--- src/rtl/frost32_mem_access_unit.sv ---
// Frost32 load/store unit: queues CPU requests, issues one memory access at a time,
// and returns lane-extracted, size-extended read data or an alignment error.
module frost32_mem_access_unit #(
    parameter int DATA_WIDTH  = 32,
    parameter int ADDR_WIDTH  = 32,
    parameter int QUEUE_DEPTH = 4
) (
    input  logic                    clk,
    input  logic                    rst_n,
    input  logic                    cpu_req_valid,
    output logic                    cpu_req_ready,
    input  logic                    cpu_req_type,
    input  logic [1:0]              cpu_req_size,
    input  logic                    cpu_req_signed,
    input  logic [ADDR_WIDTH-1:0]   cpu_req_addr,
    input  logic [31:0]             cpu_req_wdata,
    output logic                    cpu_rsp_valid,
    output logic [31:0]             cpu_rsp_rdata,
    output logic                    cpu_rsp_error,
    output logic                    mem_req,
    output logic [ADDR_WIDTH-1:0]   mem_addr,
    output logic                    mem_we,
    output logic [DATA_WIDTH/8-1:0] mem_byte_en,
    output logic [DATA_WIDTH-1:0]   mem_wdata,
    input  logic                    mem_ack,
    input  logic [DATA_WIDTH-1:0]   mem_rdata
);

    localparam int BYTES  = DATA_WIDTH / 8;
    localparam int LANE_W = $clog2(BYTES);
    localparam int PTR_W  = $clog2(QUEUE_DEPTH);
    localparam int SLOTS  = DATA_WIDTH / 32;
    localparam logic [PTR_W:0] COUNT_FULL = (PTR_W + 1)'(QUEUE_DEPTH);

    typedef enum logic [1:0] {
        SIZE_32  = 2'd0,
        SIZE_16  = 2'd1,
        SIZE_8   = 2'd2,
        SIZE_BAD = 2'd3
    } size_e;

    typedef enum logic [1:0] {
        ST_IDLE,
        ST_BUSY,
        ST_RESP
    } state_e;

    typedef struct packed {
        logic                  is_write;
        size_e                 size;
        logic                  is_signed;
        logic [ADDR_WIDTH-1:0] addr;
        logic [31:0]           wdata;
    } req_t;

    req_t              fifo_mem [QUEUE_DEPTH];
    logic [PTR_W-1:0]  wr_ptr;
    logic [PTR_W-1:0]  rd_ptr;
    logic [PTR_W:0]    count;
    state_e            state;

    logic              push;
    logic              pop;
    req_t              head;
    logic              head_err;
    logic [LANE_W-1:0] head_lane;
    logic [BYTES-1:0]  head_be;

    logic [LANE_W-1:0] lane_q;
    size_e             size_q;
    logic              signed_q;
    logic              write_q;
    logic [DATA_WIDTH-1:0] shifted;
    logic [31:0]       rd_ext;

    assign cpu_req_ready = (count != COUNT_FULL);
    assign push          = cpu_req_valid && cpu_req_ready;
    assign pop           = (state == ST_IDLE) && (count != '0);
    assign head          = fifo_mem[rd_ptr];
    assign head_lane     = head.addr[LANE_W-1:0];

    // Decode the head entry: alignment error and byte-lane enables starting at its lane.
    always_comb begin
        head_err = 1'b0;
        head_be  = '0;
        case (head.size)
            SIZE_32: begin
                head_err = (head.addr[1:0] != 2'b00);
                head_be  = BYTES'(4'b1111) << head_lane;
            end
            SIZE_16: begin
                head_err = head.addr[0];
                head_be  = BYTES'(4'b0011) << head_lane;
            end
            SIZE_8: begin
                head_be  = BYTES'(4'b0001) << head_lane;
            end
            default: head_err = 1'b1;
        endcase
    end

    always_comb begin
        shifted = mem_rdata >> {lane_q, 3'b000};
        rd_ext  = '0;
        case (size_q)
            SIZE_32: rd_ext = shifted[31:0];
            SIZE_16: rd_ext = {{16{signed_q & shifted[15]}}, shifted[15:0]};
            SIZE_8:  rd_ext = {{24{signed_q & shifted[7]}}, shifted[7:0]};
            default: rd_ext = '0;
        endcase
        if (write_q) begin
            rd_ext = '0;
        end
    end

    // NOTE: queue storage carries no reset; entries are only read after being written,
    // so clearing them would add reset fan-out for no functional benefit.
    always_ff @(posedge clk) begin
        if (push) begin
            fifo_mem[wr_ptr] <= req_t'{
                is_write:  cpu_req_type,
                size:      size_e'(cpu_req_size),
                is_signed: cpu_req_signed,
                addr:      cpu_req_addr,
                wdata:     cpu_req_wdata
            };
        end
    end

    // NOTE: sequential state uses non-blocking assignments so every register samples
    // pre-edge values regardless of block ordering.
    always_ff @(posedge clk or negedge rst_n) begin
        if (!rst_n) begin
            wr_ptr <= '0;
            rd_ptr <= '0;
            count  <= '0;
        end else begin
            if (push) wr_ptr <= wr_ptr + 1'b1;
            if (pop)  rd_ptr <= rd_ptr + 1'b1;
            case ({push, pop})
                2'b10:   count <= count + 1'b1;
                2'b01:   count <= count - 1'b1;
                default: ;
            endcase
        end
    end

    always_ff @(posedge clk or negedge rst_n) begin
        if (!rst_n) begin
            state         <= ST_IDLE;
            mem_req       <= 1'b0;
            mem_addr      <= '0;
            mem_we        <= 1'b0;
            mem_byte_en   <= '0;
            mem_wdata     <= '0;
            lane_q        <= '0;
            size_q        <= SIZE_32;
            signed_q      <= 1'b0;
            write_q       <= 1'b0;
            cpu_rsp_valid <= 1'b0;
            cpu_rsp_error <= 1'b0;
            cpu_rsp_rdata <= '0;
        end else begin
            case (state)
                ST_IDLE: begin
                    if (pop) begin
                        if (head_err) begin
                            cpu_rsp_valid <= 1'b1;
                            cpu_rsp_error <= 1'b1;
                            cpu_rsp_rdata <= '0;
                            state         <= ST_RESP;
                        end else begin
                            mem_req     <= 1'b1;
                            mem_addr    <= {head.addr[ADDR_WIDTH-1:LANE_W], {LANE_W{1'b0}}};
                            mem_we      <= head.is_write;
                            mem_byte_en <= head_be;
                            mem_wdata   <= {SLOTS{head.wdata}};
                            lane_q      <= head_lane;
                            size_q      <= head.size;
                            signed_q    <= head.is_signed;
                            write_q     <= head.is_write;
                            state       <= ST_BUSY;
                        end
                    end
                end
                ST_BUSY: begin
                    if (mem_ack) begin
                        mem_req       <= 1'b0;
                        mem_we        <= 1'b0;
                        mem_byte_en   <= '0;
                        cpu_rsp_valid <= 1'b1;
                        cpu_rsp_error <= 1'b0;
                        cpu_rsp_rdata <= rd_ext;
                        state         <= ST_RESP;
                    end
                end
                ST_RESP: begin
                    cpu_rsp_valid <= 1'b0;
                    cpu_rsp_error <= 1'b0;
                    cpu_rsp_rdata <= '0;
                    state         <= ST_IDLE;
                end
                default: state <= ST_IDLE;
            endcase
        end
    end

endmodule

--- config.mk ---
export PLATFORM = ihp-sg13g2
export DESIGN_NAME = frost32_mem_access_unit
export DESIGN_NICKNAME = d
export VERILOG_FILES = /design/src/rtl/frost32_mem_access_unit.sv
export SDC_FILE = /design/constraint.sdc
export NUM_CORES = 1
export LEC_CHECK = 0
export BUFFER_PORTS_ARGS = -buffer_cell sg13g2_buf_2
export CAP_MARGIN = 40
export CORE_ASPECT_RATIO = 1.1
export CORE_MARGIN = 25
export CORE_UTILIZATION = 58
export DETAILED_ROUTE_END_ITERATION = 10
export GPL_TIMING_DRIVEN = 1
export PLACE_DENSITY_LB_ADDON = 0.08
export SYNTH_ARGS = -nofsm -noshare
export SYNTH_HDL_FRONTEND = slang
export SYNTH_SLANG_ARGS = --single-unit
--- constraint.sdc ---
create_clock -name clk -period 2 [get_ports clk]
set_input_delay 0.1 -clock clk [delete_from_list [all_inputs] [get_ports clk]]
set_output_delay 0.1 -clock clk [all_outputs]
set_load 0.005 [all_outputs]
==> metrics.cfg, run 1 <==
[grt]
antenna_found_initial=0
grt_pass1_wl_um=84710
grt_pass1_vias=11734
grt_overflow=0
grt_max_degree=9
track_usage_pct=9.040

[pwr]
p_int_mw=26.56
p_sw_share_pct=21.91
clkPwrFrac_pct=19.4
vdd_drop_max_uv=9513
power_switching_mw=7.452
power_leakage_nw=1216
pwr-share-comb_pct=29.7
sequentialPowerShare_pct=50.9
total_power_mw=34.01
p_per_area_nw_per_um2=862.6

[cells_and_area]
register_area_um2=19060
multi_input_area_um2=11370
n_antenna_cell=0
drive_gt1_share_pct=16.84
syn_to_final_growth_pct=25.26
nFillCells=2101
final_cell_count_no_fill=1817
postLayoutCoreUtil_pct=73.65
nNetsFinal=1915

[floorplanning]
initial_core_util_pct=58.80
row_count=64
io_pins=209
core-area_um2=53530
nWellTaps=0
die_area_um2=80090
die_width_um=272.1
die_h_um=294.3

[synth]
synth-warning-count=1
syn-instance-count=1149
seq_area_frac_synth_pct=60.54
synth_compound_area_share_pct=2.916
synth_comb_area_leader=multiplexers
synth_cell_types=32
avgSynthCellArea_um2=27.39
synthXorXnorAreaFrac_pct=0.3689
synth.mux.area_fraction_pct=29.85
syn-cell-area_um2=31480
yosys.area_share.simple_pct=2.992
synth_seq_cells=389

[timing]
fin_hold_ws_ns=0.05684
period_needed_ns=1.802
fmax_mhz=555.1
finalHoldViolCount=0
slew_headroom_pct=81.83
skew_ns=0.009214
setup_viol=0
rsz0062_at_grt=no
timing.final.max_slew_violations=0
finalSetupTns_ns=0
worst_slew_pin_slew_ns=0.4557
fin_crit_sh_pct=90.08
drv_fanout=0

[run_status]
status=finished clean

[clock_network]
cts_made_buffers=58
insertion_delay_ns=0.34
root_buffer=buf_8
cts_htree_levels=3
cts_tree=built
cts.clk_slew.worst_paths_ns=0.03
clock-sinks=389
cts_buffer_depth=3

[critical_path]
critPathCaptureType=flop
cp_slowest_cell=mux4_1
path_class=reg2reg
path_cells=mux4_1 -> buf_1 -> inv_1 -> a21o_2 -> a221oi_1 -> buf_2 -> buf_1 -> buf_1 -> a21o_1
cp.required_ns=2.21
crit_family=buffers and inverters
critPathLaunchType=flop
cp_num_buf_inv=5
max_stage_delay_ns=0.24
crit_top_cell=buf_1
worstPathArrival_ns=2.02
cp_max_fo=8

[min_path]
hold_path_class=in2async

[drt]
dr.first_iter.drc_count=402
postRouteAntennaNets=0
drc=0
routed_wl_um=55630
routedWlPerCell_um=30.62
firstDrtPassIters=4
via_count=10418
avgViaCountPerCell=5.734

[flow_run]
drv_cap=0

[placement]
port_buffers=206
hpwl_um=42330
dp.cells=1682
gp_congestion=0.5545

[power by group through the flow]
stage / clock (mW) / combinational [mW] / sequential (mW)
finish: 6.61 / 10.1 / 17.3
global route: 6.95 / 11.0 / 17.6
CTS: 6.67 / 10.2 / 17.4
detailed placement: 0 / 10.1 / 17.4
global placement: 0 / 9.85 / 17.4
floorplan: 0 / 8.30 / 16.8
[final timing paths]
path / from / to / slack [ns] / cells after the start
max: rd_ptr[0] / cpu_rsp_rdata[5] / 0.20 / 9
min: rst_n / mem_wdata[25] / 0.06 / 1
max reg2reg: rd_ptr[0] / cpu_rsp_rdata[5] / 0.20 / 9
min reg2reg: cpu_rsp_rdata[11] / cpu_rsp_rdata[11] / 0.28 / 2
max in group asynchronous: rst_n / mem_addr[13] / 1.34 / 3
min in group clk: mem_rdata[29] / cpu_rsp_rdata[29] / 0.08 / 4
[synth_stat cells]
cell type | count | share of area [%]
a21o_1 | 12 | 0.48
a21o_2 | 1 | 0.046
a21oi_1 | 36 | 1.0
a21oi_2 | 1 | 0.046
a221oi_1 | 2 | 0.092
a22oi_1 | 10 | 0.34
and2_1 | 8 | 0.23
buf_1 | 47 | 1.1
buf_16 | 3 | 0.43
buf_2 | 27 | 0.78
buf_4 | 10 | 0.46
buf_8 | 5 | 0.37
dfrbpq_1 | 389 | 61
inv_1 | 9 | 0.16
mux2_1 | 375 | 22
mux4_1 | 68 | 8.2
nand2_1 | 44 | 1.0
nand2_2 | 4 | 0.14
nand2b_1 | 6 | 0.17
nand3_1 | 2 | 0.058
nand3b_1 | 1 | 0.040
nor2_1 | 19 | 0.44
nor2b_1 | 10 | 0.29
nor3_1 | 15 | 0.43
nor3_2 | 1 | 0.052
nor4_1 | 2 | 0.069
o21ai_1 | 30 | 0.86
or2_1 | 2 | 0.058
tiehi | 1 | 0.023
tielo | 1 | 0.023
xnor2_1 | 6 | 0.28
xor2_1 | 2 | 0.092
[cell type report]
class,count,area share [%]
Clock buffer,66,7.041
Multi-Input combinational cell,657,28.84
Tie cell,274,5.044
Inverter,9,0.1243
Sequential cell,389,48.34
Timing Repair Buffer,422,10.61
[stage by stage]
| step | worst slack [ns] | area (µm²) |
|---|---|---|
| 5_1_grt | 0.02344 | 39430 |
| 6_report | 0.1984 | 39430 |
| 2_1_floorplan | 0.4914 | 33450 |
| 4_1_cts | 0.07889 | 39430 |
| 3_5_place_dp | 0.07874 | 35520 |
| 3_3_place_gp | 0.1550 | 35520 |
[layout by cell type, fill, tap and decap left out, drive strengths merged]
| cell type | instances |
|---|---|
| a21oi | 37 |
| tiehi | 272 |
| and2 | 8 |
| nor4 | 2 |
| nor2 | 19 |
| xnor2 | 6 |
| mux2 | 375 |
| a221oi | 2 |
| xor2 | 2 |
| a21o | 13 |
| or2 | 2 |
| a22oi | 10 |
| nor3 | 16 |
| dfrbpq | 389 |
| mux4 | 68 |
| inv | 9 |
| dlygate4sd3 | 69 |
| o21ai | 30 |
| nand3b | 1 |
| nand2 | 48 |
| nor2b | 10 |
| nand3 | 2 |
| tielo | 2 |
| nand2b | 6 |
| buf | 419 |
[per-layer routing]
layer,wire (µm),GRT usage [%],up-vias
Metal1,-,-,5629
Metal2,30070,22.45,4699
Metal3,24940,14.47,90
Metal4,618,0.04879,0
Metal5,0,0,-
[timing repair]
item	CTS	global route
hold buffers	69	0
hold endpoints to repair	273	0
setup endpoints to repair	0	24
resized for setup	0	1
setup buffers	0	0
[registers in the layout (all words and copies together), names as in the netlist, 3 cells and up]
signal         cells
count              3
cpu_rsp_rdata     32
fifo_mem         272
mem_addr          30
mem_byte_en        4
mem_wdata         32
[kinds of logic (layout without fill, tap and decap cells)]
group	Yosys count	count (layout)
AND/OR/NAND/NOR	114	114
multiplexers	443	443
flip-flops	389	389
XOR/XNOR	8	8
buffers and inverters	101	497
AO/OA/AOI/OAI	92	92
other	2	274
Power figures use the tool's default switching activity.
==> run 2: changes to the inputs <==
--- a/config.mk
+++ b/config.mk
@@ -13,6 +13,8 @@
 export DETAILED_ROUTE_END_ITERATION = 10
 export GPL_TIMING_DRIVEN = 1
 export PLACE_DENSITY_LB_ADDON = 0.08
+export RECOVER_POWER = 50
 export SYNTH_ARGS = -nofsm -noshare
 export SYNTH_HDL_FRONTEND = slang
 export SYNTH_SLANG_ARGS = --single-unit
+export TNS_END_PERCENT = 50
==> metrics.cfg, run 2 (same netlist as run 1, synthesis figures left out) <==
[timing]
rsz0062_at_grt=no
setup_viol=0  ; unchanged
slew_headroom_pct=82.25  ; +0.42 points
period_needed_ns=1.820  ; +0.01836 ns
fmax_mhz=549.5  ; -1.0%
worst_slew_pin_slew_ns=0.4452  ; -0.01052 ns
skew_ns=0.009536  ; +0.0003226 ns
finalHoldViolCount=0  ; unchanged
fin_crit_sh_pct=91.00  ; +0.92 points
drv_fanout=0  ; unchanged
finalSetupTns_ns=0  ; unchanged
timing.final.max_slew_violations=0  ; unchanged

[cells_and_area]
top_register=fifo_mem
largest_reg_flops=272  ; unchanged
n_antenna_cell=0  ; unchanged
syn_to_final_growth_pct=24.51
nNetsFinal=1915  ; unchanged
final_common_cell=dfrbpq_1
top_regs=fifo_mem: 272 flops, cpu_rsp_rdata: 32 flops, mem_wdata: 32 flops
final_cell_mix=dfrbpq_1 (388), mux2_1 (375), tiehi (272)
drive_gt1_share_pct=10.62  ; -6.2 points
final_cell_count_no_fill=1817  ; unchanged

[pwr]
p_sw_share_pct=22.03  ; +0.12 points
clkPwrFrac_pct=19.6  ; +0.2 points
power_switching_mw=7.450  ; about the same
p_per_area_nw_per_um2=862.9  ; about the same
pwr-share-comb_pct=29.3  ; -0.4 points
p_int_mw=26.37  ; -0.71%
sequentialPowerShare_pct=51.2  ; +0.3 points
vdd_drop_max_uv=9495  ; -0.19%
power_leakage_nw=1216  ; about the same

[grt]
track_usage_pct=9.040  ; unchanged
grt_overflow=0  ; unchanged
antenna_found_initial=0  ; unchanged
grt_max_degree=9  ; unchanged
grt_pass1_vias=11734  ; unchanged
grt_pass1_wl_um=84710  ; unchanged

[clock_network]
insertion_delay_ns=0.34  ; about the same
cts.clk_slew.worst_paths_ns=0.03  ; about the same
cts_htree_levels=3  ; unchanged
cts_tree=built
cts_made_buffers=58  ; unchanged
cts_buffer_depth=3  ; unchanged
clock-sinks=389  ; unchanged
root_buffer=buf_8
cts_setup_buffers=0  ; unchanged

[critical_path]
cp_max_fo=8  ; unchanged
worstPathArrival_ns=2.03  ; about the same
path_class=reg2reg
critPathLaunchType=flop
critPathCaptureType=flop
r2r_slack_ns=0.18  ; -0.02 ns
cp.required_ns=2.21  ; about the same

[floorplanning]
die_area_um2=80090  ; unchanged
initial_core_util_pct=58.80  ; unchanged
core-area_um2=53530  ; unchanged
nWellTaps=0  ; unchanged
io_pins=209  ; unchanged
die_width_um=272.1  ; unchanged
row_count=64  ; unchanged
die_h_um=294.3  ; unchanged

[placement]
hpwl_um=42330  ; unchanged
port_buffers=206  ; unchanged
dp.cells=1682  ; unchanged
gp_congestion=0.5545  ; unchanged

[drt]
avgViaCountPerCell=5.751  ; +0.30%
firstDrtPassIters=5  ; +1
routedWlPerCell_um=30.59  ; about the same
dr.first_iter.drc_count=386  ; -4.0%
via_count=10449  ; +0.30%
routed_wl_um=55580  ; about the same
drc=0  ; unchanged
postRouteAntennaNets=0  ; unchanged

[min_path]
hold_path_class=in2reg

[run_status]
status=finished clean

[flow_run]
drv_cap=0  ; unchanged

==> run 2: power groups by stage <==
| stage | logic, mW | registers [mW] | clock network (mW) |
|---|---|---|---|
| after floorplan | 8.30 | 16.8 | 0 |
| after global placement | 9.85 | 17.4 | 0 |
| after detailed placement | 10.1 | 17.4 | 0 |
| after CTS | 10.2 | 17.4 | 6.67 |
| after global routing | 10.8 | 17.6 | 6.95 |
| final | 9.90 | 17.3 | 6.62 |
==> run 2: worst max-delay path: stages (launching register included) <==
cell and delay (ns):
dfrbpq_1 0.23, nor2_1 0.08, nand2_1 0.15, and2_1 0.20
nand2_1 0.09, or2_1 0.21, buf_1 0.28, buf_2 0.24
mux2_1 0.20
==> run 2: cell type report <==
class | instances | area, µm²
flip-flops and latches | 389 | 19060
fillers | 2161 | 14340
multi-input cells | 657 | 11370
repair buffers | 422 | 3948
clock buffers | 66 | 2776
tie cells | 274 | 1989
inverters | 9 | 48.99
==> run 2: layer usage <==
| metal | track usage (%) | vias up | wire [µm] |
|---|---|---|---|
| Metal5 | 0 | - | 0 |
| Metal1 | - | 5630 | - |
| Metal4 | 0.04879 | 0 | 432 |
| Metal3 | 14.47 | 87 | 24910 |
| Metal2 | 22.45 | 4732 | 30240 |
==> run 2: path summary, 6_finish.rpt <==
kind	start	endpoint	cells past startpoint
setup reg to reg	count[0]	fifo_mem[1][42]	8
hold / removal	mem_rdata[29]	cpu_rsp_rdata[29]	4
min in group asynchronous	rst_n	mem_wdata[25]	1
setup / recovery	count[0]	fifo_mem[1][42]	8
hold reg to reg	cpu_rsp_rdata[11]	cpu_rsp_rdata[11]	2
max in group asynchronous	rst_n	mem_addr[16]	4
==> run 2: per-stage QoR <==
step | setup WS [ns] | hold WS (ns) | util, % | power (mW) | cell area [µm²]
final | 0.1801 | 0.08013 | 73.21 | 33.82 | 39190
after global routing | 0.02408 | 0.06642 | 73.21 | 35.33 | 39190
after CTS | 0.07889 | 0.04523 | 73.65 | 34.22 | 39430
after detailed placement | 0.07874 | 0.2823 | 66.36 | 27.48 | 35520
after global placement | 0.1550 | 0.2742 | 66.36 | 27.20 | 35520
after floorplan | 0.4914 | 0.1970 | - | 25.12 | 33450
==> run 2: what timing repair did <==
item	CTS	global route
hold endpoints to repair	273	0
resized for setup	0	1
endpoints found under the setup margin	0	24
hold buffers	69	0
==> run 3: changes to the inputs <==
--- a/config.mk
+++ b/config.mk
@@ -5,12 +5,11 @@
 export SDC_FILE = /design/constraint.sdc
 export NUM_CORES = 1
 export LEC_CHECK = 0
-export BUFFER_PORTS_ARGS = -buffer_cell sg13g2_buf_2
-export CAP_MARGIN = 40
 export CORE_ASPECT_RATIO = 1.1
-export CORE_MARGIN = 25
-export CORE_UTILIZATION = 58
+export CORE_MARGIN = 35
+export CORE_UTILIZATION = 62
 export DETAILED_ROUTE_END_ITERATION = 10
+export DONT_BUFFER_PORTS = 1
 export GPL_TIMING_DRIVEN = 1
 export PLACE_DENSITY_LB_ADDON = 0.08
 export RECOVER_POWER = 50
==> metrics.cfg, run 3 (same netlist as run 1, synthesis figures left out) <==
[grt]
grt_pass1_vias=10770  ; -8.2%
grt_pass1_wl_um=83830  ; -1.0%
grt_overflow=0  ; unchanged
antenna_found_initial=0  ; unchanged
track_usage_pct=8.231  ; -0.81 points
grt_max_degree=98  ; +89

[clock_network]
root_buffer=buf_8
cts_tree=built
cts_made_buffers=58  ; unchanged
cts_buffer_depth=3  ; unchanged
insertion_delay_ns=0.33  ; about the same
cts_setup_buffers=0  ; unchanged
clock-sinks=389  ; unchanged
cts.clk_slew.worst_paths_ns=0.03  ; about the same
cts_htree_levels=3  ; unchanged

[critical_path]
cp_max_fo=8  ; unchanged
reg2reg_from=rd_ptr[0]
path_class=reg2reg
worstPathArrival_ns=2.07  ; +0.04 ns
critPathLaunchType=flop
cp.required_ns=2.21  ; about the same
critPathCaptureType=flop
startpoint=rd_ptr[0]

[cells_and_area]
n_antenna_cell=0  ; unchanged
drive_gt1_share_pct=5.409  ; -5.2 points
largest_reg_flops=272  ; unchanged
final_cell_mix=dfrbpq_1 (388), mux2_1 (375), tiehi (272)
syn_to_final_growth_pct=19.04
top_regs=fifo_mem: 272 flops, cpu_rsp_rdata: 32 flops, mem_wdata: 32 flops
final_cell_area_um2=37470  ; -4.4%
nNetsFinal=1688  ; -12%
top_register=fifo_mem
final_common_cell=dfrbpq_1

[drt]
routed_wl_um=56320  ; +1.3%
dr.first_iter.drc_count=449  ; +16%
firstDrtPassIters=4  ; -1
routedWlPerCell_um=35.42  ; +16%
postRouteAntennaNets=0  ; unchanged
avgViaCountPerCell=6.136  ; +6.7%
via_count=9756  ; -6.6%
drc=0  ; unchanged

[timing]
fin_hold_ws_ns=-0.09594  ; -0.1761 ns
period_needed_ns=1.863  ; +0.04295 ns
slew_headroom_pct=81.91  ; -0.34 points
fin_crit_sh_pct=93.14  ; +2.1 points
fin_ws_ns=0.1371  ; -0.04295 ns
drv_fanout=0  ; unchanged
setup_viol=0  ; unchanged
timing.final.max_slew_violations=0  ; unchanged
rsz0062_at_grt=no
finalHoldViolCount=94  ; +94
finalSetupTns_ns=0  ; unchanged
worst_slew_pin_slew_ns=0.4537  ; +0.008479 ns
fmax_mhz=536.8  ; -2.3%
skew_ns=0.008223  ; -0.001314 ns

[floorplanning]
die_h_um=306.3  ; +4.1%
io_pins=209  ; unchanged
die_width_um=284.8  ; +4.7%
row_count=61  ; -4.7%
core-area_um2=49470  ; -7.6%
die_area_um2=87250  ; +8.9%
initial_core_util_pct=63.62  ; +4.8 points
nWellTaps=0  ; unchanged

[placement]
gp_congestion=0.5599  ; +0.97%
hpwl_um=42160  ; -0.41%
port_buffers=0  ; -100%
post_dp_cell_area_um2=33390  ; -6.0%
place_ws_ns=0.09318  ; +0.01444 ns

[run_status]
violations=hold timing
status=finished, violations left

[pwr]
vdd_drop_max_uv=16590  ; +75%
total_power_mw=33.42  ; -1.2%
p_per_area_nw_per_um2=892.0  ; +3.4%
power_leakage_nw=1080  ; -11%

[flow_run]
drv_cap=0  ; unchanged

[min_path]
hold_path_class=in2async

[run 3: changes by cell type in the layout (fill, tap and decap cells not counted)]
cell           previous run  this run
buf_1                   234       104
buf_2                   116         7
dlygate4sd3_1            69        79
buf_8                    13        15
[run 3: what timing repair did]
action / in CTS / in global routing
resized for setup: 0 / 1
hold buffers: 76 / 3
setup endpoints to repair: 0 / 37
endpoints found under the hold margin: 300 / 4
[run 3: final timing paths]
kind | end | slack (ns) | depth (start not counted)
setup / recovery | mem_addr[14] | 0.14 | 8
hold / removal | cpu_rsp_rdata[25] | -0.1 | 0
setup reg to reg | mem_addr[14] | 0.14 | 8
hold reg to reg | cpu_rsp_rdata[8] | 0.31 | 2
max in group asynchronous | mem_wdata[18] | 1.11 | 3
min in group clk | wr_ptr[0] | 0.02 | 2
[run 3: per-stage QoR]
step,hold WS (ns),utilization [%],cells
final,-0.09594,75.74,1590
after floorplan,0.1970,-,1421
after global placement,0.2326,67.50,1442
after detailed placement,0.2321,67.50,1442
after CTS,0.001620,75.62,1584
after global routing,0.006095,75.74,1590
[run 3: layout make-up]
class	count	area [µm²]
timing repair buffer	195	2226
tie	274	1989
sequential	389	19060
inverter	9	48.99
multi-input combinational	657	11370
clock buffer	66	2776
fill	1758	12000
[run 3: layer usage]
metal / wire, µm / GRT usage (%) / up-vias
Metal1: - / - / 5168
Metal2: 29730 / 19.61 / 4482
Metal3: 25980 / 13.79 / 104
Metal4: 613 / 0.06302 / 2
Metal5: 4 / 0 / -
[run 3: critical path: stages (launching register included)]
cell,delay (ns)
dfrbpq_2,0.24
mux4_1,0.23
buf_1,0.17
inv_1,0.11
a21o_2,0.17
nor2_1,0.12
buf_1,0.20
buf_1,0.27
mux2_1,0.22
[run 3: where the power goes]
group          switching, mW  internal, mW
combinational           3.53          5.78
sequential              1.61          15.9
clock                   2.20          4.40
